===== src/rtl/alu_if.sv =====
// ---------------------------------------------------------------------------
// alu_if
// Operand/result bundle between the CPU datapath and the sequential ALU.
//
// Parameters
//   WIDTH      operand/result width in bits
//
// Signals
//   in_valid   operands/op valid this cycle              (master -> slave)
//   in_ready   ALU can accept; transfer = valid & ready   (slave -> master)
//   op         3-bit operation code                       (master -> slave)
//   a, b       operands                                   (master -> slave)
//   cin_en     chain ADD/SUB with the current C flag      (master -> slave)
//   flags_we   write this op's flags into the register    (master -> slave)
//   result     registered result, held between completions(slave -> master)
//   out_valid  one-cycle completion pulse                 (slave -> master)
//   flags      registered {Z,C,N,V}                       (slave -> master)
//
// Modports
//   master     the datapath side that issues operations
//   slave      the ALU
// ---------------------------------------------------------------------------
interface alu_if #(
  parameter int WIDTH = 8
);
  logic             in_valid;
  logic             in_ready;
  logic [2:0]       op;
  logic [WIDTH-1:0] a;
  logic [WIDTH-1:0] b;
  logic             cin_en;
  logic             flags_we;
  logic [WIDTH-1:0] result;
  logic             out_valid;
  logic [3:0]       flags;

  modport master (
    output in_valid, op, a, b, cin_en, flags_we,
    input  in_ready, result, out_valid, flags
  );

  modport slave (
    input  in_valid, op, a, b, cin_en, flags_we,
    output in_ready, result, out_valid, flags
  );
endinterface


===== src/rtl/alu_seq.sv =====
// ---------------------------------------------------------------------------
// alu_seq
// Registered ALU for the CPU datapath. Single-cycle add/sub (with carry
// chaining through the C flag), AND/OR/XOR, one-bit logical shifts, and an
// optional shift-add multiplier that occupies WIDTH cycles. Keeps a persistent
// {Z,C,N,V} flags register used by conditional jumps.
//
// Build option
//   ALU_MUL_EN  defined   : op 111 is an unsigned multiply (low WIDTH bits of
//                           a*b, C = high half non-zero), BUSY for WIDTH cycles,
//                           in_ready low while busy.
//               undefined : no multiplier and no BUSY state; op 111 completes
//                           in one cycle with result 0 and flags untouched;
//                           in_ready is tied high.
//
// Parameters
//   WIDTH      operand/result width in bits (>= 4)
//
// Ports
//   clk        rising-edge clock
//   rst_n      asynchronous active-low reset (aborts a multiply in flight)
//   bus        alu_if.slave: in_valid/in_ready handshake, op, a, b, cin_en,
//              flags_we, result, out_valid, flags
//
// Op codes: 000 ADD, 001 SUB, 010 AND, 011 OR, 100 XOR, 101 SHL, 110 SHR,
//           111 MUL. Flags are packed {Z,C,N,V} (bit 3 .. bit 0).
// ---------------------------------------------------------------------------
module alu_seq #(
  parameter int WIDTH = 8
) (
  input  logic  clk,
  input  logic  rst_n,
  alu_if.slave  bus
);

  localparam logic [2:0] OP_ADD = 3'b000;
  localparam logic [2:0] OP_SUB = 3'b001;
  localparam logic [2:0] OP_AND = 3'b010;
  localparam logic [2:0] OP_OR  = 3'b011;
  localparam logic [2:0] OP_XOR = 3'b100;
  localparam logic [2:0] OP_SHL = 3'b101;
  localparam logic [2:0] OP_SHR = 3'b110;
  localparam logic [2:0] OP_MUL = 3'b111;

  // Flags are packed {Z,C,N,V}; C lives at bit 2.
  localparam int FLAG_C = 2;

  // Z and N always follow the result; C and V are op specific.
  function automatic logic [3:0] pack_flags(input logic [WIDTH-1:0] r,
                                            input logic             c,
                                            input logic             v);
    pack_flags = {(r == '0), c, r[WIDTH-1], v};
  endfunction

  logic [WIDTH-1:0] res_p1;
  logic [3:0]       flg_p1;
  logic             vld_p1;
  logic             xfer;

  logic [WIDTH-1:0] b_eff;
  logic             cin_c;
  logic [WIDTH:0]   sum_c;
  logic [WIDTH-1:0] res_c;
  logic             c_c;
  logic             v_c;
  logic [3:0]       flg_c;

  // Stage p0: single-cycle ALU evaluated on the operands presented this cycle.
  always_comb begin
    b_eff = (bus.op == OP_SUB) ? ~bus.b : bus.b;
    // SUB without chaining injects 1 to form the two's complement; with
    // chaining the stored C acts as "no borrow".
    if (bus.cin_en) cin_c = flg_p1[FLAG_C];
    else            cin_c = (bus.op == OP_SUB);
    sum_c = {1'b0, bus.a} + {1'b0, b_eff} + {{WIDTH{1'b0}}, cin_c};
    res_c = '0;
    c_c   = 1'b0;
    v_c   = 1'b0;
    case (bus.op)
      OP_ADD, OP_SUB: begin
        res_c = sum_c[WIDTH-1:0];
        c_c   = sum_c[WIDTH];
        v_c   = (bus.a[WIDTH-1] == b_eff[WIDTH-1]) &
                (sum_c[WIDTH-1] != bus.a[WIDTH-1]);
      end
      OP_AND: res_c = bus.a & bus.b;
      OP_OR:  res_c = bus.a | bus.b;
      OP_XOR: res_c = bus.a ^ bus.b;
      OP_SHL: begin
        res_c = {bus.a[WIDTH-2:0], 1'b0};
        c_c   = bus.a[WIDTH-1];
      end
      OP_SHR: begin
        res_c = {1'b0, bus.a[WIDTH-1:1]};
        c_c   = bus.a[0];
      end
      default: begin
        // MUL: result comes from the multiplier (or is 0 when it is absent).
        res_c = '0;
      end
    endcase
    flg_c = pack_flags(res_c, c_c, v_c);
  end

`ifdef ALU_MUL_EN
  localparam int               CNT_W    = $clog2(WIDTH);
  localparam logic [CNT_W-1:0] CNT_LAST = CNT_W'(WIDTH - 1);

  typedef enum logic {IDLE, BUSY} state_t;

  state_t             state_p1;
  logic               rdy_p1;
  logic [CNT_W-1:0]   cnt_p1;
  logic               fwe_p1;
  logic [2*WIDTH-1:0] mcand_p1;
  logic [2*WIDTH-1:0] acc_p1;
  logic [WIDTH-1:0]   mplier_p1;
  logic [2*WIDTH-1:0] prod_c;

  assign xfer   = bus.in_valid & rdy_p1;
  // Accumulator value after this cycle's iteration; on the last iteration it
  // is the full 2*WIDTH-bit product.
  assign prod_c = acc_p1 + (mplier_p1[0] ? mcand_p1 : '0);

  // Stage p1: multiplier datapath. Loaded on a MUL transfer, then one
  // shift-add per BUSY cycle (LSB-first multiplier, left-shifting multiplicand).
  always_ff @(posedge clk) begin
    if (xfer && (bus.op == OP_MUL)) begin
      mcand_p1  <= {{WIDTH{1'b0}}, bus.a};
      mplier_p1 <= bus.b;
      acc_p1    <= '0;
      fwe_p1    <= bus.flags_we;
    end else if (state_p1 == BUSY) begin
      mcand_p1  <= mcand_p1 << 1;
      mplier_p1 <= mplier_p1 >> 1;
      acc_p1    <= prod_c;
    end
  end

  // Stage p1: control FSM, result and flags registers.
  always_ff @(posedge clk or negedge rst_n) begin
    if (!rst_n) begin
      state_p1 <= IDLE;
      rdy_p1   <= 1'b1;
      cnt_p1   <= '0;
      vld_p1   <= 1'b0;
      res_p1   <= '0;
      flg_p1   <= '0;
    end else begin
      vld_p1 <= 1'b0;
      case (state_p1)
        IDLE: begin
          if (xfer) begin
            if (bus.op == OP_MUL) begin
              state_p1 <= BUSY;
              rdy_p1   <= 1'b0;
              cnt_p1   <= '0;
            end else begin
              res_p1 <= res_c;
              vld_p1 <= 1'b1;
              if (bus.flags_we) flg_p1 <= flg_c;
            end
          end
        end
        BUSY: begin
          cnt_p1 <= cnt_p1 + 1'b1;
          if (cnt_p1 == CNT_LAST) begin
            // Completion and re-opening of the input share the same cycle.
            state_p1 <= IDLE;
            rdy_p1   <= 1'b1;
            vld_p1   <= 1'b1;
            res_p1   <= prod_c[WIDTH-1:0];
            if (fwe_p1)
              flg_p1 <= pack_flags(prod_c[WIDTH-1:0],
                                   |prod_c[2*WIDTH-1:WIDTH], 1'b0);
          end
        end
      endcase
    end
  end

  assign bus.in_ready = rdy_p1;
`else
  assign xfer = bus.in_valid;

  // Stage p1: result and flags registers; op 111 is a one-cycle no-op that
  // reports result 0 and leaves the flags alone.
  always_ff @(posedge clk or negedge rst_n) begin
    if (!rst_n) begin
      vld_p1 <= 1'b0;
      res_p1 <= '0;
      flg_p1 <= '0;
    end else begin
      vld_p1 <= 1'b0;
      if (xfer) begin
        res_p1 <= res_c;
        vld_p1 <= 1'b1;
        if (bus.flags_we && (bus.op != OP_MUL)) flg_p1 <= flg_c;
      end
    end
  end

  assign bus.in_ready = 1'b1;
`endif

  assign bus.result    = res_p1;
  assign bus.out_valid = vld_p1;
  assign bus.flags     = flg_p1;

endmodule


===== src/flat_wrapper.sv =====
// flat-port wrapper written by rule: the top's interface ports become plain ports
module alu_seq_flat 
#(
  parameter int WIDTH = 8
)
  (clk, rst_n, bus_in_valid, bus_op, bus_a, bus_b, bus_cin_en, bus_flags_we, bus_in_ready, bus_result, bus_out_valid, bus_flags);
  alu_if #(.WIDTH(WIDTH)) bus_i ();
  input  logic clk;
  input  logic rst_n;
  input wire logic [$bits(bus_i.in_valid)-1:0] bus_in_valid;
  input wire logic [$bits(bus_i.op)-1:0] bus_op;
  input wire logic [$bits(bus_i.a)-1:0] bus_a;
  input wire logic [$bits(bus_i.b)-1:0] bus_b;
  input wire logic [$bits(bus_i.cin_en)-1:0] bus_cin_en;
  input wire logic [$bits(bus_i.flags_we)-1:0] bus_flags_we;
  output wire logic [$bits(bus_i.in_ready)-1:0] bus_in_ready;
  output wire logic [$bits(bus_i.result)-1:0] bus_result;
  output wire logic [$bits(bus_i.out_valid)-1:0] bus_out_valid;
  output wire logic [$bits(bus_i.flags)-1:0] bus_flags;
  assign bus_i.in_valid = bus_in_valid;
  assign bus_i.op = bus_op;
  assign bus_i.a = bus_a;
  assign bus_i.b = bus_b;
  assign bus_i.cin_en = bus_cin_en;
  assign bus_i.flags_we = bus_flags_we;
  assign bus_in_ready = bus_i.in_ready;
  assign bus_result = bus_i.result;
  assign bus_out_valid = bus_i.out_valid;
  assign bus_flags = bus_i.flags;
  alu_seq #(.WIDTH(WIDTH)) u_core (.clk(clk), .rst_n(rst_n), .bus(bus_i));
endmodule

===== config.mk =====
export PLATFORM = asap7
export DESIGN_NAME = alu_seq_flat
export DESIGN_NICKNAME = d
export VERILOG_FILES = /design/src/rtl/alu_if.sv /design/src/rtl/alu_seq.sv /design/src/flat_wrapper.sv
export SDC_FILE = /design/constraint.sdc
export NUM_CORES = 1
export LEC_CHECK = 0
export ABC_AREA = 0
export BUFFER_PORTS_ARGS = -buffer_cell BUFx2_ASAP7_75t_R
export CAP_MARGIN = 30
export CORE_ASPECT_RATIO = 0.8
export CORE_MARGIN = 1
export CORE_UTILIZATION = 40
export CORNER = BC
export DETAILED_ROUTE_END_ITERATION = 6
export MAX_ROUTING_LAYER = M5
export PLACE_DENSITY = 0.64
export SLEW_MARGIN = 0
export SYNTH_ARGS = -nofsm -noshare
export SYNTH_HDL_FRONTEND = slang
export SYNTH_SLANG_ARGS = --single-unit

===== constraint.sdc =====
# times in ps, capacitances in fF
create_clock -name clk -period 390 [get_ports clk]
set_input_delay 39 -clock clk [delete_from_list [all_inputs] [get_ports clk]]
set_output_delay 39 -clock clk [all_outputs]
set_load 1 [all_outputs]

===== asap7_excerpts/config.mk =====
# From asap7/config.mk (excerpt)
# The design's config.mk overrides what is set with ?=.
export DONT_USE_CELLS          = *x1p*_ASAP7* *xp*_ASAP7*
export DONT_USE_CELLS          += SDF* ICG*
export MIN_ROUTING_LAYER       ?= M2
export MIN_CLK_ROUTING_LAYER   ?= M4
export MAX_ROUTING_LAYER       ?= M7

===== asap7_excerpts/tech.lef =====
# From asap7/lef/asap7_tech_1x_201209.lef (excerpt)
LAYER M2
  TYPE ROUTING ;
  DIRECTION HORIZONTAL ;
  WIDTH 0.018 ;
  PITCH 0.045 0.036 ;
END M2
LAYER M3
  TYPE ROUTING ;
  DIRECTION VERTICAL ;
  PITCH 0.036 ;
  WIDTH 0.018 ;
END M3
LAYER M4
  TYPE ROUTING ;
  DIRECTION HORIZONTAL ;
  PITCH 0.048 ;
  WIDTH 0.024 ;
END M4
LAYER M5
  TYPE ROUTING ;
  DIRECTION VERTICAL ;
  PITCH 0.048 ;
  WIDTH 0.024 ;
END M5
LAYER M6
  TYPE ROUTING ;
  DIRECTION HORIZONTAL ;
  PITCH 0.064 ;
  WIDTH 0.032 ;
END M6
LAYER M7
  TYPE ROUTING ;
  DIRECTION VERTICAL ;
  PITCH 0.064 ;
  WIDTH 0.032 ;
  TYPE ROUTING ;
  DIRECTION VERTICAL ;
END M7
# From asap7/lef/asap7sc7p5t_28_R_1x_220121a.lef (excerpt)
SITE asap7sc7p5t
  CLASS CORE ;
  SIZE 0.054 BY 0.270 ;
END asap7sc7p5t

===== asap7_excerpts/setRC.tcl =====
# From asap7/setRC.tcl (excerpt)
# Resistance in kohm and capacitance in fF, per um of wire. Final timing uses extracted values instead.
set_layer_rc -layer M2 -resistance 4.62311E-02 -capacitance 1.84542E-01
set_layer_rc -layer M3 -resistance 3.63251E-02 -capacitance 1.53955E-01
set_layer_rc -layer M4 -resistance 2.03083E-02 -capacitance 1.89434E-01
set_layer_rc -layer M5 -resistance 1.93005E-02 -capacitance 1.71593E-01
set_layer_rc -layer M6 -resistance 1.18619E-02 -capacitance 1.76146E-01
set_layer_rc -layer M7 -resistance 1.25311E-02 -capacitance 1.47030E-01
set_wire_rc -signal -resistance 3.23151E-02 -capacitance 1.73323E-01
set_wire_rc -clock -resistance 5.13971E-02 -capacitance 1.44549E-01

===== asap7_excerpts/cells.lib =====
/* Parts of the Liberty data used for synthesis and timing (excerpt, values as in the source). It
   holds, for a selection of cell families, the type with the most total area after synthesis (run
   1). It also covers part of the worst setup path after layout (run 1). Some of that path's arcs
   have their delay table, with only the index points near the path's slews and loads. Where several
   tables fit an arc's edges, the slowest sets its delay; tables that set no delay on this path are
   left out. Further tables are examples, with their first few index points only. Units and nominal
   conditions, the same in each file, are given once. Everything else is left out. */
/* asap7/lib/NLDM/asap7sc7p5t_AO_RVT_FF_nldm_211120.lib.gz */
library (asap7sc7p5t_AO_RVT_FF_nldm_211120) {
  delay_model : table_lookup;
  capacitive_load_unit (1,ff);
  leakage_power_unit : "1pW";
  time_unit : "1ps";
  voltage_unit : "1V";
  input_threshold_pct_fall : 50;
  input_threshold_pct_rise : 50;
  nom_temperature : 0;
  nom_voltage : 0.77;
  output_threshold_pct_fall : 50;
  output_threshold_pct_rise : 50;
  slew_lower_threshold_pct_fall : 10;
  slew_lower_threshold_pct_rise : 10;
  slew_upper_threshold_pct_fall : 90;
  slew_upper_threshold_pct_rise : 90;
  operating_conditions (PVT_0P77V_0C) {
    process : 1;
    temperature : 0;
    voltage : 0.77;
  }
  lu_table_template (delay_template_7x7_x1) {
    variable_1 : input_net_transition;
    variable_2 : total_output_net_capacitance;
  }
  cell (AO21x1_ASAP7_75t_R) {
    area : 0.08748;
    leakage_power () {
      value : 82.0151;
    }
    pin (Y) {
      direction : output;
      function : "(A1 * A2) + (B)";
    }
    pin (A1) {
      direction : input;
      capacitance : 0.620008;
      rise_capacitance : 0.620008;
      fall_capacitance : 0.611597;
    }
    pin (A2) {
      direction : input;
      capacitance : 0.634173;
      rise_capacitance : 0.634173;
      fall_capacitance : 0.634001;
    }
    pin (B) {
      direction : input;
      capacitance : 0.634463;
      rise_capacitance : 0.626818;
      fall_capacitance : 0.634463;
    }
  }
  cell (AO22x1_ASAP7_75t_R) {
    area : 0.13122;
    pin (Y) {
      direction : output;
      function : "(A1 * A2) + (B1 * B2)";
      timing () {
        related_pin : "B2";
        timing_sense : positive_unate;
        timing_type : combinational;
        when : "(!A1 * A2 * B1)";
        cell_rise (delay_template_7x7_x1) {
          index_1 ("5, 10, 20");
          index_2 ("1.44, 2.88, 5.76");
          values ( \
            "17.6357, 21.9622, 29.8523", \
            "19.1148, 23.3875, 31.3418", \
            "21.7219, 26.0583, 33.9265" \
          );
        }
      }
    }
    pin (A1) {
      direction : input;
      capacitance : 0.415121;
      rise_capacitance : 0.415121;
      fall_capacitance : 0.414887;
    }
    pin (A2) {
      direction : input;
      capacitance : 0.451093;
      rise_capacitance : 0.445555;
      fall_capacitance : 0.451093;
    }
    pin (B1) {
      direction : input;
      capacitance : 0.439486;
      rise_capacitance : 0.439486;
      fall_capacitance : 0.434294;
    }
    pin (B2) {
      direction : input;
      capacitance : 0.466129;
      rise_capacitance : 0.466129;
      fall_capacitance : 0.465552;
    }
  }
}
/* asap7/lib/NLDM/asap7sc7p5t_INVBUF_RVT_FF_nldm_220122.lib.gz */
library (asap7sc7p5t_INVBUF_RVT_FF_nldm_211120) {
  lu_table_template (delay_template_7x7_x1) {
    variable_1 : input_net_transition;
    variable_2 : total_output_net_capacitance;
  }
  cell (BUFx2_ASAP7_75t_R) {
    area : 0.0729;
    pin (Y) {
      direction : output;
      function : "A";
      timing () {
        related_pin : "A";
        timing_sense : positive_unate;
        timing_type : combinational;
        cell_rise (delay_template_7x7_x1) {
          index_1 ("5, 10");
          index_2 ("5.76, 11.52");
          values ( \
            "19.2469, 27.0069", \
            "20.7855, 28.5441" \
          );
        }
      }
    }
    pin (A) {
      direction : input;
      capacitance : 0.577042;
      rise_capacitance : 0.577042;
      fall_capacitance : 0.576706;
    }
  }
}
/* asap7/lib/NLDM/asap7sc7p5t_OA_RVT_FF_nldm_211120.lib.gz */
library (asap7sc7p5t_OA_RVT_FF_nldm_211120) {
  lu_table_template (delay_template_7x7_x1) {
    variable_1 : input_net_transition;
    variable_2 : total_output_net_capacitance;
  }
  cell (OA21x2_ASAP7_75t_R) {
    area : 0.10206;
    leakage_power () {
      value : 118.393;
    }
    pin (Y) {
      direction : output;
      function : "(A1 * B) + (A2 * B)";
    }
    pin (A1) {
      direction : input;
      capacitance : 0.618357;
      rise_capacitance : 0.61012;
      fall_capacitance : 0.618357;
    }
    pin (A2) {
      direction : input;
      capacitance : 0.64849;
      rise_capacitance : 0.64849;
      fall_capacitance : 0.648421;
    }
    pin (B) {
      direction : input;
      capacitance : 0.636321;
      rise_capacitance : 0.636321;
      fall_capacitance : 0.629252;
    }
  }
  cell (OA22x2_ASAP7_75t_R) {
    area : 0.1458;
    pin (Y) {
      direction : output;
      function : "(A1 * B1) + (A1 * B2) + (A2 * B1) + (A2 * B2)";
      timing () {
        related_pin : "A1";
        timing_sense : positive_unate;
        timing_type : combinational;
        when : "(!A2 * B1 * !B2)";
        cell_rise (delay_template_7x7_x1) {
          index_1 ("5, 10");
          index_2 ("1.44, 2.88");
          values ( \
            "16.7692, 19.2997", \
            "18.1024, 20.6611" \
          );
        }
      }
    }
    pin (A1) {
      direction : input;
      capacitance : 0.610814;
      rise_capacitance : 0.603169;
      fall_capacitance : 0.610814;
    }
    pin (A2) {
      direction : input;
      capacitance : 0.649591;
      rise_capacitance : 0.649288;
      fall_capacitance : 0.649591;
    }
    pin (B1) {
      direction : input;
      capacitance : 0.563203;
      rise_capacitance : 0.563203;
      fall_capacitance : 0.562858;
    }
    pin (B2) {
      direction : input;
      capacitance : 0.618206;
      rise_capacitance : 0.618206;
      fall_capacitance : 0.611621;
    }
  }
}
/* asap7/lib/NLDM/asap7sc7p5t_SIMPLE_RVT_FF_nldm_211120.lib.gz */
library (asap7sc7p5t_SIMPLE_RVT_FF_nldm_250407) {
  lu_table_template (delay_template_7x7) {
    variable_1 : input_net_transition;
    variable_2 : total_output_net_capacitance;
  }
  cell (AND3x1_ASAP7_75t_R) {
    area : 0.08748;
    pin (Y) {
      direction : output;
      function : "(A * B * C)";
      timing () {
        related_pin : "C";
        timing_sense : positive_unate;
        timing_type : combinational;
        cell_rise (delay_template_7x7) {
          index_1 ("20, 40");
          index_2 ("0.72, 1.44, 2.88");
          values ( \
            "19.0026, 21.6116, 26.0782", \
            "20.7297, 23.4116, 27.9541" \
          );
        }
      }
    }
    pin (A) {
      direction : input;
      capacitance : 0.653322;
      rise_capacitance : 0.652422;
      fall_capacitance : 0.653322;
    }
    pin (B) {
      direction : input;
      capacitance : 0.612447;
      rise_capacitance : 0.612447;
      fall_capacitance : 0.601276;
    }
    pin (C) {
      direction : input;
      capacitance : 0.645417;
      rise_capacitance : 0.645417;
      fall_capacitance : 0.633478;
    }
  }
  cell (NAND2x1_ASAP7_75t_R) {
    area : 0.08748;
    cell_leakage_power : 73.0228;
    leakage_power () {
      value : 73.0228;
    }
    pin (Y) {
      direction : output;
      function : "(!A) + (!B)";
      timing () {
        related_pin : "B";
        timing_sense : negative_unate;
        timing_type : combinational;
        cell_rise (delay_template_7x7) {
          index_1 ("5, 10, 20, 40");
          index_2 ("2.88, 5.76, 11.52");
          values ( \
            "12.2772, 19.9626, 35.14", \
            "13.8902, 21.6295, 36.8554", \
            "17.2648, 25.0184, 40.2995", \
            "22.7989, 31.8865, 47.2529" \
          );
        }
      }
    }
    pin (A) {
      direction : input;
      capacitance : 1.07898;
      rise_capacitance : 1.07898;
      fall_capacitance : 1.04531;
    }
    pin (B) {
      direction : input;
      capacitance : 1.08055;
      rise_capacitance : 1.07894;
      fall_capacitance : 1.08055;
    }
  }
  cell (NOR2x2_ASAP7_75t_R) {
    area : 0.1458;
    pin (Y) {
      direction : output;
      function : "(!A * !B)";
      timing () {
        related_pin : "A";
        timing_sense : negative_unate;
        timing_type : combinational;
        cell_fall (delay_template_7x7) {
          index_1 ("20, 40");
          index_2 ("1.44, 2.88, 5.76");
          values ( \
            "10.7156, 13.02, 16.8879", \
            "13.7775, 16.8085, 21.8272" \
          );
        }
      }
    }
    pin (A) {
      direction : input;
      capacitance : 2.10831;
      rise_capacitance : 2.03878;
      fall_capacitance : 2.10831;
    }
    pin (B) {
      direction : input;
      capacitance : 2.22658;
      rise_capacitance : 2.22658;
      fall_capacitance : 2.22236;
    }
  }
  cell (XNOR2x2_ASAP7_75t_R) {
    area : 0.16038;
    cell_leakage_power : 154.365;
    leakage_power () {
      value : 154.365;
    }
    pin (Y) {
      direction : output;
      function : "(A * B) + (!A * !B)";
      timing () {
        related_pin : "B";
        timing_sense : non_unate;
        timing_type : combinational;
        cell_rise (delay_template_7x7) {
          index_1 ("10, 20, 40");
          index_2 ("1.44, 2.88");
          values ( \
            "21.748, 24.0141", \
            "24.3823, 26.647", \
            "27.984, 30.251" \
          );
        }
      }
    }
    pin (A) {
      direction : input;
      capacitance : 1.08224;
      rise_capacitance : 1.07583;
      fall_capacitance : 1.08224;
    }
    pin (B) {
      direction : input;
      capacitance : 1.01434;
      rise_capacitance : 1.01434;
      fall_capacitance : 0.918217;
    }
  }
}
/* asap7/lib/NLDM/asap7sc7p5t_SEQ_RVT_FF_nldm_220123.lib */
library (asap7sc7p5t_SEQ_RVT_FF_nldm_220123) {
  power_lut_template (passive_power_template_7x1) {
    variable_1 : input_transition_time;
  }
  cell (DFFASRHQNx1_ASAP7_75t_R) {
    area : 0.37908;
    leakage_power () {
      value : 190.671;
    }
    pin (QN) {
      direction : output;
      function : "IQN";
    }
    pin (CLK) {
      direction : input;
      capacitance : 0.503152;
      rise_capacitance : 0.503152;
      fall_capacitance : 0.502958;
      internal_power () {
        when : "(!D * !RESETN * !SETN * !QN)";
        rise_power (passive_power_template_7x1) {
          index_1 ("5, 10, 20");
          values ( \
            "0.3345, 0.32966, 0.324972" \
          );
        }
      }
    }
    pin (D) {
      direction : input;
      capacitance : 0.623429;
      rise_capacitance : 0.623429;
      fall_capacitance : 0.620511;
    }
    pin (RESETN) {
      direction : input;
      capacitance : 0.802909;
      rise_capacitance : 0.802909;
      fall_capacitance : 0.800303;
    }
    pin (SETN) {
      direction : input;
      capacitance : 1.16446;
      rise_capacitance : 1.16211;
      fall_capacitance : 1.16446;
    }
    ff (IQN,IQNN) {
      clear : "!SETN";
      clocked_on : "CLK";
      next_state : "!D";
      preset : "!RESETN";
    }
  }
}

# Word level (Yosys, flattened, before mapping)

Cells that the tools add are included.

Flip-flop bits (word level): 13
Bits of input ports: 24
Output and inout port bits: 14
Word-level logic and storage cells: 30

Add/subtract/negate cells: 2
Equal/unequal tests: 9
Multiplexer cells: 6
Bitwise gates (word level): 5
Reductions and logical operators: 5

Operators with widths:

| kind                                                                   | count |
|---|---|
| 8-bit one-hot mux with 6 select lines                                  | 1 |
| 8-bit by 8-bit adder with 9-bit output                                 | 1 |
| 9-bit by 1-bit adder with 9-bit output                                 | 1 |
| 3-bit equality test (second input constant)                            | 3 |
| 8-bit bitwise AND                                                      | 1 |
| 8-bit logical NOT                                                      | 1 |
| 8-bit two-way mux                                                      | 1 |
| 8-bit NOT                                                              | 1 |
| 8-bit bitwise OR                                                       | 1 |
| 8-bit bitwise XOR                                                      | 1 |
| 3-bit by 2-bit equality test with 1-bit output (second input constant) | 2 |
| 3-bit by 1-bit equality test with 1-bit output (second input constant) | 1 |
| 3-bit logical NOT                                                      | 1 |
| 1-bit two-way mux                                                      | 3 |
| 3-bit != test (second input constant)                                  | 1 |
| 1-bit one-hot mux with 3 select lines                                  | 1 |
| 2-bit AND reduction                                                    | 1 |
| 2-bit OR reduction                                                     | 1 |
| 1-bit bitwise AND                                                      | 1 |
| 1-bit equality test                                                    | 1 |
| 1-bit logical AND                                                      | 1 |
| 1-bit != test                                                          | 1 |

# Depth between registers and ports, before layout

Gate-level depths: netlist (run 1).

Depth in word-level cells: 7
Gate-level depth with buffers: 17

# Worst setup path after synthesis (run 1)

No wires, ideal clock.

Path type: input port to flip-flop
Start point: input port bus_op[2]
End point: register u_core.flg_p1[2] (netlist: u_core.bus.flags[2])
Arrival time: 346.3 ps
Data required time: 375.3 ps
Setup slack: 29.1 ps
Cell stages on the path: 16
Cells stage by stage: BUFx6f NOR2x2 BUFx3 NAND2x1 XNOR2x2 FAx1 INVx1 FAx1 INVx1 AND3x1 OA31x2 AO211x2 AO22x1 OA31x2 OA31x2 OA22x2

Word-level cells in the longest chain between the ends: 5
Elaborated cells between the ends (all ways): 13

Ends and longest elaborated chain:

| item                                           | line                                        | RTL |
|---|---|---|
| from (decl)                                    | flat_wrapper.sv:11                          | `input wire logic [$bits(bus_i.op)-1:0] bus_op;` |
| 3-bit by 1-bit equality test with 1-bit output | alu_seq.sv:70, alu_seq.sv:74, alu_seq.sv:79 |  |
| 8-bit two-way mux                              | alu_seq.sv:70                               | `b_eff = (bus.op == OP_SUB) ? ~bus.b : bus.b;` |
| 8-bit by 8-bit adder with 9-bit output         | alu_seq.sv:75                               | `sum_c = {1'b0, bus.a} + {1'b0, b_eff} + {{WIDTH{1'b0}}, cin_c};` |
| 9-bit by 1-bit adder with 9-bit output         | alu_seq.sv:75                               |  |
| 1-bit one-hot mux with 3 select lines          | alu_seq.sv:79                               | `case (bus.op)` |
| to (signal assigned)                           | alu_seq.sv:198                              | `if (bus.flags_we && (bus.op != OP_MUL)) flg_p1 <= flg_c;` |
| to (decl)                                      | alu_seq.sv:56                               | `logic [3:0] flg_p1;` |

Several ways; a longest one is shown, not always the timed one.
A chain may end at the register's enable or synchronous reset.

# Final worst setup path (run 1)

Start point: input port bus_op[1]
End point: register u_core.flg_p1[2] (netlist: u_core.bus.flags[2])

Same word-level chain as after synthesis.

# The excerpt's cells in the synthesized netlist (run 1)

Instances and area:

| cell             | count | area (sq um) |
|---|---|---|
| DFFASRHQNx1      | 13    | 4.928 |
| XNOR2x2          | 13    | 2.085 |
| OA21x2           | 17    | 1.735 |
| AO21x1           | 18    | 1.575 |
| NAND2x1          | 18    | 1.575 |
| BUFx2            | 16    | 1.166 |
| AND3x1           | 12    | 1.050 |
| AO22x1           | 5     | 0.656 |
| OA22x2           | 2     | 0.292 |
| NOR2x2           | 1     | 0.146 |
| other types (33) | 143   | 15.382 |
| all cells        | 258   | 30.589 |

# Cell delays on the worst setup path of the routed design (run 1)

Extracted parasitics: loads include the wires, and delays are computed at the effective capacitance, not at the whole load.

Path type: input port to flip-flop
Input arrival: 39.0 ps

Arcs:

| cell    | arc       | edge in and out | wire delay to the input (ps) | input slew (ps) | fanout | output load (fF) | arc delay (ps) |
|---|---|---|---|---|---|---|---|
| BUFx2   | A to Y    | rise to rise    | 0.0                          | 0.1             | 12     | 11.31            | 23.8 |
| NOR2x2  | A to Y    | rise to fall    | 0.7                          | 39.2            | 2      | 1.87             | 14.5 |
| NAND2x1 | B to Y    | fall to rise    | 0.2                          | 15.5            | 3      | 3.08             | 16.2 |
| XNOR2x2 | B to Y    | rise to rise    | 0.2                          | 23.6            | 1      | 2.26             | 26.3 |
| FAx1    | B to CON  | rise to fall    | 0.1                          | 11.5            | 5      | 3.64             | 26.0 |
| INVx1   | A to Y    | fall to rise    | 0.3                          | 43.7            | 1      | 1.76             | 17.2 |
| FAx1    | CI to CON | rise to fall    | 0.2                          | 21.4            | 1      | 0.79             | 15.9 |
| INVx1   | A to Y    | fall to rise    | 0.1                          | 20.6            | 4      | 3.43             | 17.6 |
| AND3x1  | C to Y    | rise to rise    | 0.2                          | 24.8            | 1      | 1.04             | 20.5 |
| OA31x2  | A1 to Y   | rise to rise    | 0.1                          | 11.3            | 2      | 1.59             | 23.0 |
| AO21x1  | B to Y    | rise to rise    | 0.0                          | 10.1            | 3      | 2.35             | 16.4 |
| AO22x1  | B2 to Y   | rise to rise    | 0.2                          | 17.6            | 4      | 3.67             | 27.5 |
| OA31x2  | A2 to Y   | rise to rise    | 0.2                          | 26.4            | 1      | 1.02             | 24.5 |
| OA31x2  | A2 to Y   | rise to rise    | 0.1                          | 8.8             | 1      | 1.34             | 20.2 |
| OA22x2  | A1 to Y   | rise to rise    | 0.2                          | 9.4             | 1      | 1.10             | 17.3 |

Arrival time: 348.9 ps
Data required time: 407.6 ps
Setup slack: 58.7 ps

==> results of run 1 <==
[report_power, final]
part,switching (mW),internal [mW]
Combinational,0.0665,0.0648
Clock,0.0166,0.0136
Sequential,0.00288,0.0495
Total,0.0860,0.128
[through the flow]
stage	std cells	hold WS, ps
2_1_floorplan	271	22.1
3_3_place_gp	345	39.9
3_5_place_dp	345	39.7
5_1_grt	349	8.53
4_1_cts	349	10.2
6_report	349	9.65
[sequential cells by signal (all words and copies together), names as in the netlist]
register and flops:
u_core.bus.result 8, u_core.bus.out_valid 1, u_core.bus.flags 4
[routing by layer]
layer | vias to the layer above | global-route usage (%)
M7 | - | -
M1 | 954 | -
M3 | 155 | 12.5
M5 | 0 | 1.69
M4 | 18 | 1.36
M6 | 0 | -
M2 | 1320 | 18.1
[worst max-delay path, cell delays in order]
cell	delay (ps)
BUFx2	24
NOR2x2	14
NAND2x1	16
XNOR2x2	26
FAx1	26
INVx1	17
FAx1	16
INVx1	18
AND3x1	21
OA31x2	23
AO21x1	16
AO22x1	27
OA31x2	24
OA31x2	20
OA22x2	17
[final timing paths]
check,startpoint,endpoint,slack (ps),cells past startpoint
worst max register to register,u_core.bus.flags[2],u_core.bus.flags[2],77,13
max in group asynchronous,rst_n,u_core.bus.result[6],369,1
min in group clk,bus_in_valid,u_core.bus.out_valid,22,1
worst min register to register,u_core.bus.result[5],u_core.bus.result[5],40,1
worst max-delay path,bus_op[1],u_core.bus.flags[2],59,15
worst min-delay path,rst_n,u_core.bus.result[2],10,1
[layout by cell type (no fill, tap or decap), drive strengths merged, types with 5 or more instances in the layout]
| master | synthesis | final |
|---|---|---|
| AND3 | 12 | 12 |
| DFFASRHQN | 13 | 13 |
| AND2 | 16 | 16 |
| AOI21 | 7 | 7 |
| AOI211 | 5 | 5 |
| OR2 | 5 | 5 |
| XNOR2 | 13 | 13 |
| AO21 | 19 | 19 |
| NOR2 | 9 | 9 |
| NAND2 | 18 | 18 |
| AO32 | 8 | 8 |
| TIEHI | 1 | 14 |
| AND4 | 6 | 6 |
| INV | 32 | 32 |
| OR3 | 5 | 5 |
| OA21 | 17 | 17 |
| BUF | 22 | 44 |
| MAJ | 6 | 6 |
| AO22 | 6 | 6 |
| XOR2 | 7 | 7 |
[kinds of logic (layout without fill, tap and decap cells)]
group	Yosys count	after routing	share of synthesized area, %
other cells	1	14	0.143
simple gates	78	78	24.2
compound gates	84	84	34.2
xor+xnor	20	20	10.5
buf+inv	54	76	11.0
fa+ha+maj	8	8	3.91
flops	13	13	16.1
[area by class of cell]
class / count / area, µm² / area share, %
clock buffer: 4 / 0.292 / 0.854
inverter: 32 / 1.43 / 4.19
multi-input combinational: 190 / 22.3 / 65.2
sequential: 13 / 4.93 / 14.4
tap: 56 / 1.63 / 4.78
tie: 14 / 0.612 / 1.79
timing repair buffer: 40 / 2.97 / 8.71
==> results by group, run 1 <==
Power and ir drop
  – Leak: 19.9 nW
  – Power per standard cell area: around 6300 nW/µm²
  – Final total power: between 200 and 250 µW
  – IR drop worst, VDD: 1450 µV

Status
  – Outcome: complete, no violations

Yosys
  – Yosys top cell area share: 16.1%
  – Most common library cells after synthesis: INVx1, AO21x1, NAND2x1, OA21x2, BUFx2
  – Synthesized flop and latch total: 13
  – Seq/Total Area, Yosys: 16.1%
  – Synth top area cells: DFFASRHQNx1, XNOR2x2, OA21x2
  – Mapped Area: 30.6 µm²
  – Post-Syn Instances: about 260
  – Synth cell types: 43
  – Most frequent cell after synthesis: INVx1
  – Yosys Warn Count: 1
  – Syn avg cell area: about 0.12 µm²
  – Synth Flop Type: DFFASRHQNx1
  – Asr flop ratio synth: 100%
  – Yosys top cell by area: DFFASRHQNx1

Place
  – Post-DP Area: roughly 34 µm²
  – Global placement routability congestion: 0.574
  – Placed wire-length estimate: 533 µm
  – Pre-CTS setup slack: 27.0 ps
  – Port Buf Inserts: 36

Floorplanning
  – Die width: 11.8 µm
  – Die area: 116 µm²
  – Die height: 9.82 µm
  – Starting Density: 41.6%
  – FP Rows: 28
  – # IOs: 38
  – Core Region: 73.5 µm²

Setup path
  – CP startpoint kind: input port
  – Arr. time, crit path: 349 ps
  – Worst setup EP type: flop
  – Critical Path RT: approximately 410 ps
  – Crit Path Class: input port to flop
  – CP Max Fanout: 12

Finish
  – Area grow syn2layout: 11.6%
  – Fin area: 34.1 µm²
  – # fillers: a little over 400
  – Final core occ: 46.4%
  – Share of cells above drive strength 1: 43.0%
  – Final net count: between 300 and 400
  – Ant diodes: 0

Global route
  – Gr usage total: 8.98%
  – First-pass GRT wire length: 1.06 mm
  – Vias in the first global route: 2266
  – Largest net degree at the start of global routing: 25
  – Grt total ovfl: 0

Timing
  – Final Critical Period: 331 ps
  – Relative slew slack: between 80% and 90%
  – Final period utilization: 84.9%
  – Setup TNS: 0 ps
  – Unrepaired setup endpoints after global routing: no
  – Slew Viols, Final: 0
  – Least-Margin Pin Slew: 57.2 ps
  – Clock Skews: 1.36 ps
  – Setup WS post-layout: 58.7 ps
  – Max Freq: between 3000 and 4000 MHz
  – Hold Vio Cnt, Final: 0
  – Final setup fails: 0

Route
  – DR vias: 2447
  – Top layer in use: M5
  – Starting DRT DRC Count: 58
  – Routed length per instance: 1.88 µm
  – DRT antenna net count: 0
  – Routed vias/inst: about 7.0
  – M4 wire len: roughly 57 µm
  – DRC Markers: 0
  – TritonRoute pass-1 iters: 4
  – DRT M2 WL: 289 µm
  – Routed WL: about 660 µm
  – Routed wl M3: 287 µm

CTS
  – CTS tree: done
  – Root buffer cell: BUFx2
  – Clock Latency Late Sink: 31 ps
  – Hold Buf Count CTS: 0
  – Post-CTS setup buffer count: 0
  – Resize count post-CTS: 0
  – CTS Buf Count: 3
  – TritonCTS Sinks: 13
  – Register clock-pin slew on the reported worst setup and hold paths: about 18 ps
  – Clock Path Buffers: 2
  – CTS H-tree depth: 1

Run
  – Max cap viols: 0

Min path
  – Type of the worst min-delay path: input port to async pin
Power figures use the tool's default switching activity.
==> run 2: changes to the inputs <==
--- a/config.mk
+++ b/config.mk
@@ -5,7 +5,7 @@
 export SDC_FILE = /design/constraint.sdc
 export NUM_CORES = 1
 export LEC_CHECK = 0
-export ABC_AREA = 0
+export ABC_AREA = 1
 export BUFFER_PORTS_ARGS = -buffer_cell BUFx2_ASAP7_75t_R
 export CAP_MARGIN = 30
 export CORE_ASPECT_RATIO = 0.8
@@ -14,7 +14,7 @@
 export CORNER = BC
 export DETAILED_ROUTE_END_ITERATION = 6
 export MAX_ROUTING_LAYER = M5
-export PLACE_DENSITY = 0.64
+export PLACE_DENSITY = 0.65
 export SLEW_MARGIN = 0
 export SYNTH_ARGS = -nofsm -noshare
 export SYNTH_HDL_FRONTEND = slang
==> constraint.sdc (replaced) <==
# times in ps, capacitances in fF
create_clock -name clk -period 330 [get_ports clk]
set_input_delay 33 -clock clk [delete_from_list [all_inputs] [get_ports clk]]
set_output_delay 33 -clock clk [all_outputs]
set_load 1 [all_outputs]
==> run 2 against run 1 <==
  * Sequential share of layout area rose by 0.70 points
  * Area after synthesis fell by 7.4%
  * Power rose by 12%
  * Combinational power rose by 11%
  * Flip-flop and latch count did not move
  * Critical path type is now flop to flop
==> results by group, run 2 <==
Status
  – Outcome: complete, no violations

Finish
  – Final core occ: 47.8% (+1.4 points)
  – Commonest non-fill, non-tap cells in the layout: INVx1, BUFx2, NOR2x1, NAND2x1
  – Max reg flops: 8 (unchanged)
  – Final net count: 330 (+3.1%)
  – Share of cells above drive strength 1: 25.1% (-18 points)
  – Area grow syn2layout: 15.0%
  – Most common cell after layout, fill and taps aside: INVx1
  – Ant diodes: 0 (unchanged)

Floorplanning
  – FP Rows: 27 (-3.6%)
  – Die width: 11.4 µm (-3.2%)
  – Starting Density: 41.6% (-0.052 points)
  – Die area: 109 µm² (-6.1%)
  – Core Region: 68.1 µm² (-7.3%)
  – Die height: 9.53 µm (-3.0%)
  – # IOs: 38 (unchanged)

Route
  – Starting DRT DRC Count: 22 (-62%)
  – Routed WL: 584 µm (-11%)
  – TritonRoute pass-1 iters: 2 (-2)
  – DRC Markers: 0 (unchanged)
  – DRT antenna net count: 0 (unchanged)
  – Routed vias/inst: 6.25 (-11%)
  – DR vias: 2233 (-8.7%)
  – Routed length per instance: 1.64 µm (-13%)

Timing
  – Relative slew slack: 82.4% (+0.30 points)
  – Setup TNS: 0 ps (unchanged)
  – Least-Margin Pin Slew: 56.3 ps (-0.969 ps)
  – Slew Viols, Final: 0 (unchanged)
  – Max Freq: 3470 MHz
  – Setup WS post-layout: 42.1 ps (-16.6 ps)
  – Hold_ws: 4.39 ps (-5.26 ps)
  – Final setup fails: 0 (unchanged)
  – Clock Skews: 1.72 ps (+0.368 ps)
  – Unrepaired setup endpoints after global routing: no
  – Final period utilization: 87.2%
  – Hold Vio Cnt, Final: 0 (unchanged)
  – Final Critical Period: 288 ps

Place
  – Pre-CTS setup slack: 13.4 ps (-13.6 ps)
  – Placed wire-length estimate: 494 µm (-7.2%)
  – Global placement routability congestion: 0.567 (-1.2%)
  – Port Buf Inserts: 36 (unchanged)

Yosys
  – Synth cell types: 36 (-16%)
  – Synthesized flop and latch total: 13 (unchanged)
  – Synth top area cells: DFFASRHQNx1, NAND2x1, NOR2x1
  – Largest family of logic cells by synthesized area: simple AND/OR/NAND/NOR gates
  – Synth Flop Type: DFFASRHQNx1
  – Complex-gate fraction of the synthesized area: 27.3% (-6.8 points)
  – Asr flop ratio synth: 100% (unchanged)
  – Yosys top cell by area: DFFASRHQNx1
  – Syn avg cell area: 0.110 µm² (-7.4%)
  – Most common library cells after synthesis: INVx1, NAND2x1, NOR2x1, AOI21x1, OAI21x1
  – Most frequent cell after synthesis: INVx1
  – Area share of fa/ha/maj cells after synthesis: 1.44% (-2.5 points)
  – Yosys Warn Count: 1 (unchanged)
  – Post-synthesis simple-gate area fraction: 35.7% (+11 points)
  – Xor-xnor portion of the synthesized cell area: 6.85% (-3.6 points)
  – Post-Syn Instances: 258 (unchanged)
  – Yosys top cell area share: 17.4% (+1.3 points)
  – Seq/Total Area, Yosys: 17.4% (+1.3 points)
  – Mapped Area: 28.3 µm² (-7.4%)

Run
  – Max cap viols: 0 (unchanged)

Setup path
  – Worst setup EP type: flop
  – Crit Path Class: flop to flop
  – CP Max Fanout: 3 (-9)
  – Buf/Inv on CP: 2 (-1)
  – Crit-path cells: INVx1 -> AO21x1 -> FAx1 -> INVx1 -> FAx1 -> NOR2x1 -> AO21x1 -> NOR2x1 -> NAND3x1 -> NOR2x1 -> NAND2x1 -> NOR2x1 -> NAND2x1 -> NOR2x1 -> NAND2x1 -> OAI21x1
  – CP max stage cell: FAx1
  – CP startpoint kind: flop
  – Worst path most repeated cell: NOR2x1
  – Critical Path RT: 357 ps (-50 ps)
  – Critical path's top delay family: simple AND/OR/NAND/NOR gates
  – CP peak stage delay: 52 ps (+24 ps)
  – Arr. time, crit path: 315 ps (-34 ps)

Global route
  – Gr usage total: 8.58% (-0.39 points)
  – Vias in the first global route: 2094 (-7.6%)
  – Largest net degree at the start of global routing: 17 (-32%)
  – Grt total ovfl: 0 (unchanged)
  – First-pass GRT wire length: 934 µm (-12%)

Power and ir drop
  – Net Sw Power: 108 µW (+26%)
  – Proportion of power drawn by combinational gates: 60.3% (-1.1 points)
  – Sw Share: 45.2% (+5.0 points)
  – Clock power frac: 14.4% (+0.3 points)
  – Final total power: 240 µW (+12%)
  – Leak: 17.9 nW (-10%)
  – Power per standard cell area: 7370 nW/µm² (+18%)
  – Flop pwr share: 25.3% (+0.8 points)
  – P_int: 131 µW (+2.7%)
  – IR drop worst, VDD: 1490 µV (+3.1%)

Min path
  – Type of the worst min-delay path: input port to async pin

CTS
  – TritonCTS Sinks: 13 (unchanged)
  – Hold Buf Count CTS: 0 (unchanged)
  – Root buffer cell: BUFx2
  – CTS Buf Count: 3 (unchanged)
  – Post-CTS setup buffer count: 0 (unchanged)
  – Register clock-pin slew on the reported worst setup and hold paths: 16 ps (about the same)
  – Clock Latency Late Sink: 30 ps (about the same)
  – CTS H-tree depth: 1 (unchanged)
  – CTS tree: done
  – Resize count post-CTS: 0 (unchanged)
  – Clock Path Buffers: 2 (unchanged)
-- run 2: worst paths after layout --
path | slack (ps) | end | startpoint | cells past startpoint
worst max-delay path | 42 | u_core.bus.flags[3] | u_core.bus.flags[2] | 16
worst min-delay path | 4 | u_core.bus.result[1] | rst_n | 1
worst max register to register | 42 | u_core.bus.flags[3] | u_core.bus.flags[2] | 16
worst min register to register | 46 | u_core.bus.result[7] | u_core.bus.result[7] | 3
max in group asynchronous | 315 | u_core.bus.result[4] | rst_n | 1
min in group clk | 17 | u_core.bus.out_valid | bus_in_valid | 1
-- run 2: cell type report --
cell class | instances | area (µm²)
sequential | 13 | 4.93
fill | 427 | 35.5
tie | 14 | 0.612
tap | 54 | 1.57
inverter | 43 | 1.90
clock buffer | 4 | 0.292
timing repair buffer | 41 | 3.06
multi-input combinational | 188 | 20.2
-- run 2: kinds of logic (layout without fill, tap and decap cells) --
family                     count (synthesis)  in the layout
AOI/OAI and AO/OA                         69             69
other                                      1             14
xor gates and xnor gates                  12             12
adders and majority gates                  2              2
DFF                                       13             13
buffers and inverters                     56             88
and+or+nand+nor                          105            105
-- run 2: per-layer routing --
| layer | vias up | wire length [µm] | track usage, % |
|---|---|---|---|
| M7 | - | 0 | - |
| M6 | 0 | 0 | - |
| M5 | 0 | 19 | 1.54 |
| M4 | 21 | 33 | 1.34 |
| M3 | 110 | 260 | 12.6 |
| M2 | 1208 | 271 | 16.4 |
| M1 | 894 | - | - |
-- run 2: stage by stage --
stage                     std cells  cell area (µm²)
final                           357             32.6
after floorplan                 271             28.9
after global routing            357             32.6
after detailed placement        353             32.3
after global placement          353             32.3
after CTS                       357             32.6
-- run 2: power groups by stage --
stage	clock network (mW)	registers, mW	logic (mW)
after floorplan	0	0.0616	0.117
after global placement	0	0.0619	0.144
after detailed placement	0	0.0621	0.145
after CTS	0.0354	0.0609	0.145
after global routing	0.0375	0.0611	0.151
final	0.0345	0.0608	0.145
==> run 3: changes to the inputs <==
--- a/config.mk
+++ b/config.mk
@@ -15,6 +15,7 @@
 export DETAILED_ROUTE_END_ITERATION = 6
 export MAX_ROUTING_LAYER = M5
 export PLACE_DENSITY = 0.65
+export SETUP_SLACK_MARGIN = 50.0
 export SLEW_MARGIN = 0
 export SYNTH_ARGS = -nofsm -noshare
 export SYNTH_HDL_FRONTEND = slang
==> run 3 against run 2 <==
  * Clock power increased by 5%
  * Largest cell class unchanged
  * Final area increased by 1.4%
  * Hold slack got worse by 2.0 ps
  * Utilization increased by 0.66 points
  * Sequential power about the same
  * First-iteration DRC count increased to 2.6 times the previous value
  * Register-to-register slack improved by 13 ps
  * Clock skew increased by 0.55 ps
==> results by group, run 3 (synthesis gave the netlist of run 2 again) <==
Status
  – Outcome: complete, no violations

Timing
  – Setup TNS: 0 ps (unchanged)
  – Hold_ws: 2.35 ps (-2.03 ps)
  – Final Critical Period: 275 ps (-13.1 ps)
  – Least-Margin Pin Slew: 51.5 ps (-4.75 ps)
  – Relative slew slack: 83.9% (+1.5 points)
  – Slew Viols, Final: 0 (unchanged)
  – Max Freq: 3640 MHz (+4.8%)
  – Unrepaired setup endpoints after global routing: yes
  – Hold Vio Cnt, Final: 0 (unchanged)
  – Final period utilization: 83.3% (-4.0 points)
  – Clock Skews: 2.27 ps (+0.545 ps)
  – Final setup fails: 0 (unchanged)

Setup path
  – Crit-path cells: INVx2 -> AO21x1 -> FAx1 -> INVx1 -> FAx1 -> NOR2x1 -> AO21x1 -> NOR2x1 -> NAND3x1 -> NOR2x1 -> NAND2x1 -> NOR2x1 -> NAND2x1 -> NOR2x1 -> NAND2x1 -> OAI21x1
  – CP Max Fanout: 3 (unchanged)
  – Arr. time, crit path: 303 ps (-12 ps)
  – Reg-to-reg critical path startpoint: u_core.bus.flags[2]
  – Critical Path RT: 359 ps (about the same)
  – CP max stage cell: DFFASRHQNx1
  – CP peak stage delay: 44 ps (-8 ps)
  – Worst setup EP type: flop
  – R2R setup slack: 55 ps (+13 ps)
  – Critical path's top delay family: simple AND/OR/NAND/NOR gates
  – R2R Path End: u_core.bus.flags[3]
  – Buf/Inv on CP: 2 (unchanged)
  – Worst path most repeated cell: NOR2x1
  – Worst r2r path cells: 16 (unchanged)
  – CP startpoint kind: flop
  – Crit Path Class: flop to flop

Place
  – Global placement routability congestion: 0.593 (+4.6%)
  – Placed wire-length estimate: 482 µm (-2.5%)
  – Port Buf Inserts: 36 (unchanged)

Global route
  – Grt total ovfl: 0 (unchanged)
  – Vias in the first global route: 2047 (-2.2%)
  – Gr usage total: 8.62% (+0.044 points)
  – First-pass GRT wire length: 950 µm (+1.7%)
  – Largest net degree at the start of global routing: 17 (unchanged)

CTS
  – TritonCTS Sinks: 13 (unchanged)
  – Root buffer cell: BUFx2
  – CTS H-tree depth: 1 (unchanged)
  – Clock Latency Late Sink: 31 ps (about the same)
  – CTS Buf Count: 3 (unchanged)
  – Register clock-pin slew on the reported worst setup and hold paths: 18 ps (+2 ps)
  – CTS tree: done
  – Clock Path Buffers: 2 (unchanged)
  – Hold Buf Count CTS: 0 (unchanged)

Floorplanning
  – Die area: 109 µm² (unchanged)
  – FP Rows: 27 (unchanged)
  – Die width: 11.4 µm (unchanged)
  – Core Region: 68.1 µm² (unchanged)
  – # IOs: 38 (unchanged)
  – Die height: 9.53 µm (unchanged)
  – Starting Density: 41.6% (unchanged)

Route
  – DRT M2 WL: 250 µm (-7.7%)
  – Routed length per instance: 1.59 µm (-2.7%)
  – Routed wl M3: 258 µm (-0.77%)
  – Top layer in use: M5
  – Routed WL: 576 µm (-1.4%)
  – M4 wire len: 43 µm (+30%)
  – Routed vias/inst: 6.13 (-2.0%)
  – Starting DRT DRC Count: 57 (+160%)
  – DRC Markers: 0 (unchanged)
  – DR vias: 2219 (-0.63%)
  – DRT antenna net count: 0 (unchanged)
  – TritonRoute pass-1 iters: 2 (unchanged)

Power and ir drop
  – P_int: 135 µW (+3.0%)
  – Flop pwr share: 24.7% (-0.6 points)
  – Sw Share: 45.0% (-0.17 points)
  – Power per standard cell area: 7460 nW/µm² (+1.2%)
  – IR drop worst, VDD: 1530 µV (+2.3%)
  – Clock power frac: 14.7% (+0.3 points)
  – Net Sw Power: 111 µW (+2.2%)
  – Proportion of power drawn by combinational gates: 60.6% (+0.3 points)
  – Leak: 18.2 nW (+2.1%)
  – Final total power: 246 µW (+2.6%)

Finish
  – Area grow syn2layout: 16.6%
  – Ant diodes: 0 (unchanged)
  – Most common cell after layout, fill and taps aside: INVx1
  – Commonest non-fill, non-tap cells in the layout: INVx1, BUFx2, NOR2x1, NAND2x1
  – # fillers: 414 (-3.0%)
  – Share of cells above drive strength 1: 26.6% (+1.5 points)
  – Max reg flops: 8 (unchanged)
  – Final net count: 335 (+1.5%)

Min path
  – Type of the worst min-delay path: input port to async pin

Run
  – Max cap viols: 0 (unchanged)
==> run 3: cell count changes in the layout (fill, tap and decap cells not counted), sizes merged <==
| cell | before | now |
|---|---|---|
| BUF | 45 | 50 |
==> run 3: final cells by class <==
class                   count  area, µm²  area share (%)
flip-flops and latches     13       4.93            14.9
repair buffers             46       3.50            10.6
tie cells                  14      0.612            1.86
well taps                  54       1.57            4.77
multi-input cells         188       20.2            61.2
clock buffers               4      0.292           0.883
inverters                  43       1.91            5.79
==> run 3: how the worst max path moves through the flow <==
stage	start	to	slack, ps	cells past startpoint
after floorplan	bus_op[2]	u_core.bus.flags[3]	-4	19
after global placement	bus_op[1]	u_core.bus.flags[3]	18	18
after detailed placement	bus_op[1]	u_core.bus.flags[3]	16	18
after CTS	u_core.bus.flags[2]	u_core.bus.flags[3]	50	16
after global routing	u_core.bus.flags[2]	u_core.bus.flags[3]	44	16
final	u_core.bus.flags[2]	u_core.bus.flags[3]	55	16
==> run 3: power groups by stage <==
stage | logic [mW] | clock network [mW] | registers, mW
floorplan | 0.118 | 0 | 0.0616
global placement | 0.144 | 0 | 0.0619
detailed placement | 0.145 | 0 | 0.0619
CTS | 0.148 | 0.0368 | 0.0609
global route | 0.157 | 0.0386 | 0.0613
finish | 0.149 | 0.0361 | 0.0609
==> run 3: worst register-to-register path: cells and delay by family, from the launching register on <==
family | cells | stage delay (ps)
compound gates | 3 | 39
fa+ha+maj | 2 | 64
buf+inv | 2 | 25
flops | 1 | 44
simple gates | 9 | 99
==> run 3: metrics by stage <==
stage                     std cells  instance area, µm²  utilization (%)  setup slack, ps
after floorplan                 271                29.1                -            -4.37
after global placement          353                32.3             47.4             18.4
after detailed placement        353                32.3             47.4             15.6
after CTS                       360                32.8             48.2             50.5
after global routing            362                33.0             48.5             44.3
final                           362                33.0             48.5             55.2
==> run 3: metal layers <==
| metal | vias to the layer above | global-route usage, % |
|---|---|---|
| M1 | 903 | - |
| M2 | 1194 | 17.0 |
| M3 | 99 | 12.0 |
| M4 | 23 | 1.26 |
| M5 | 0 | 1.93 |
| M6 | 0 | - |
| M7 | - | - |
==> run 3: repair_timing <==
item | CTS | global route
resized for setup | 1 | 0
setup buffers | 3 | 2
endpoints found under the setup margin | 1 | 1
pin swaps | 3 | 10
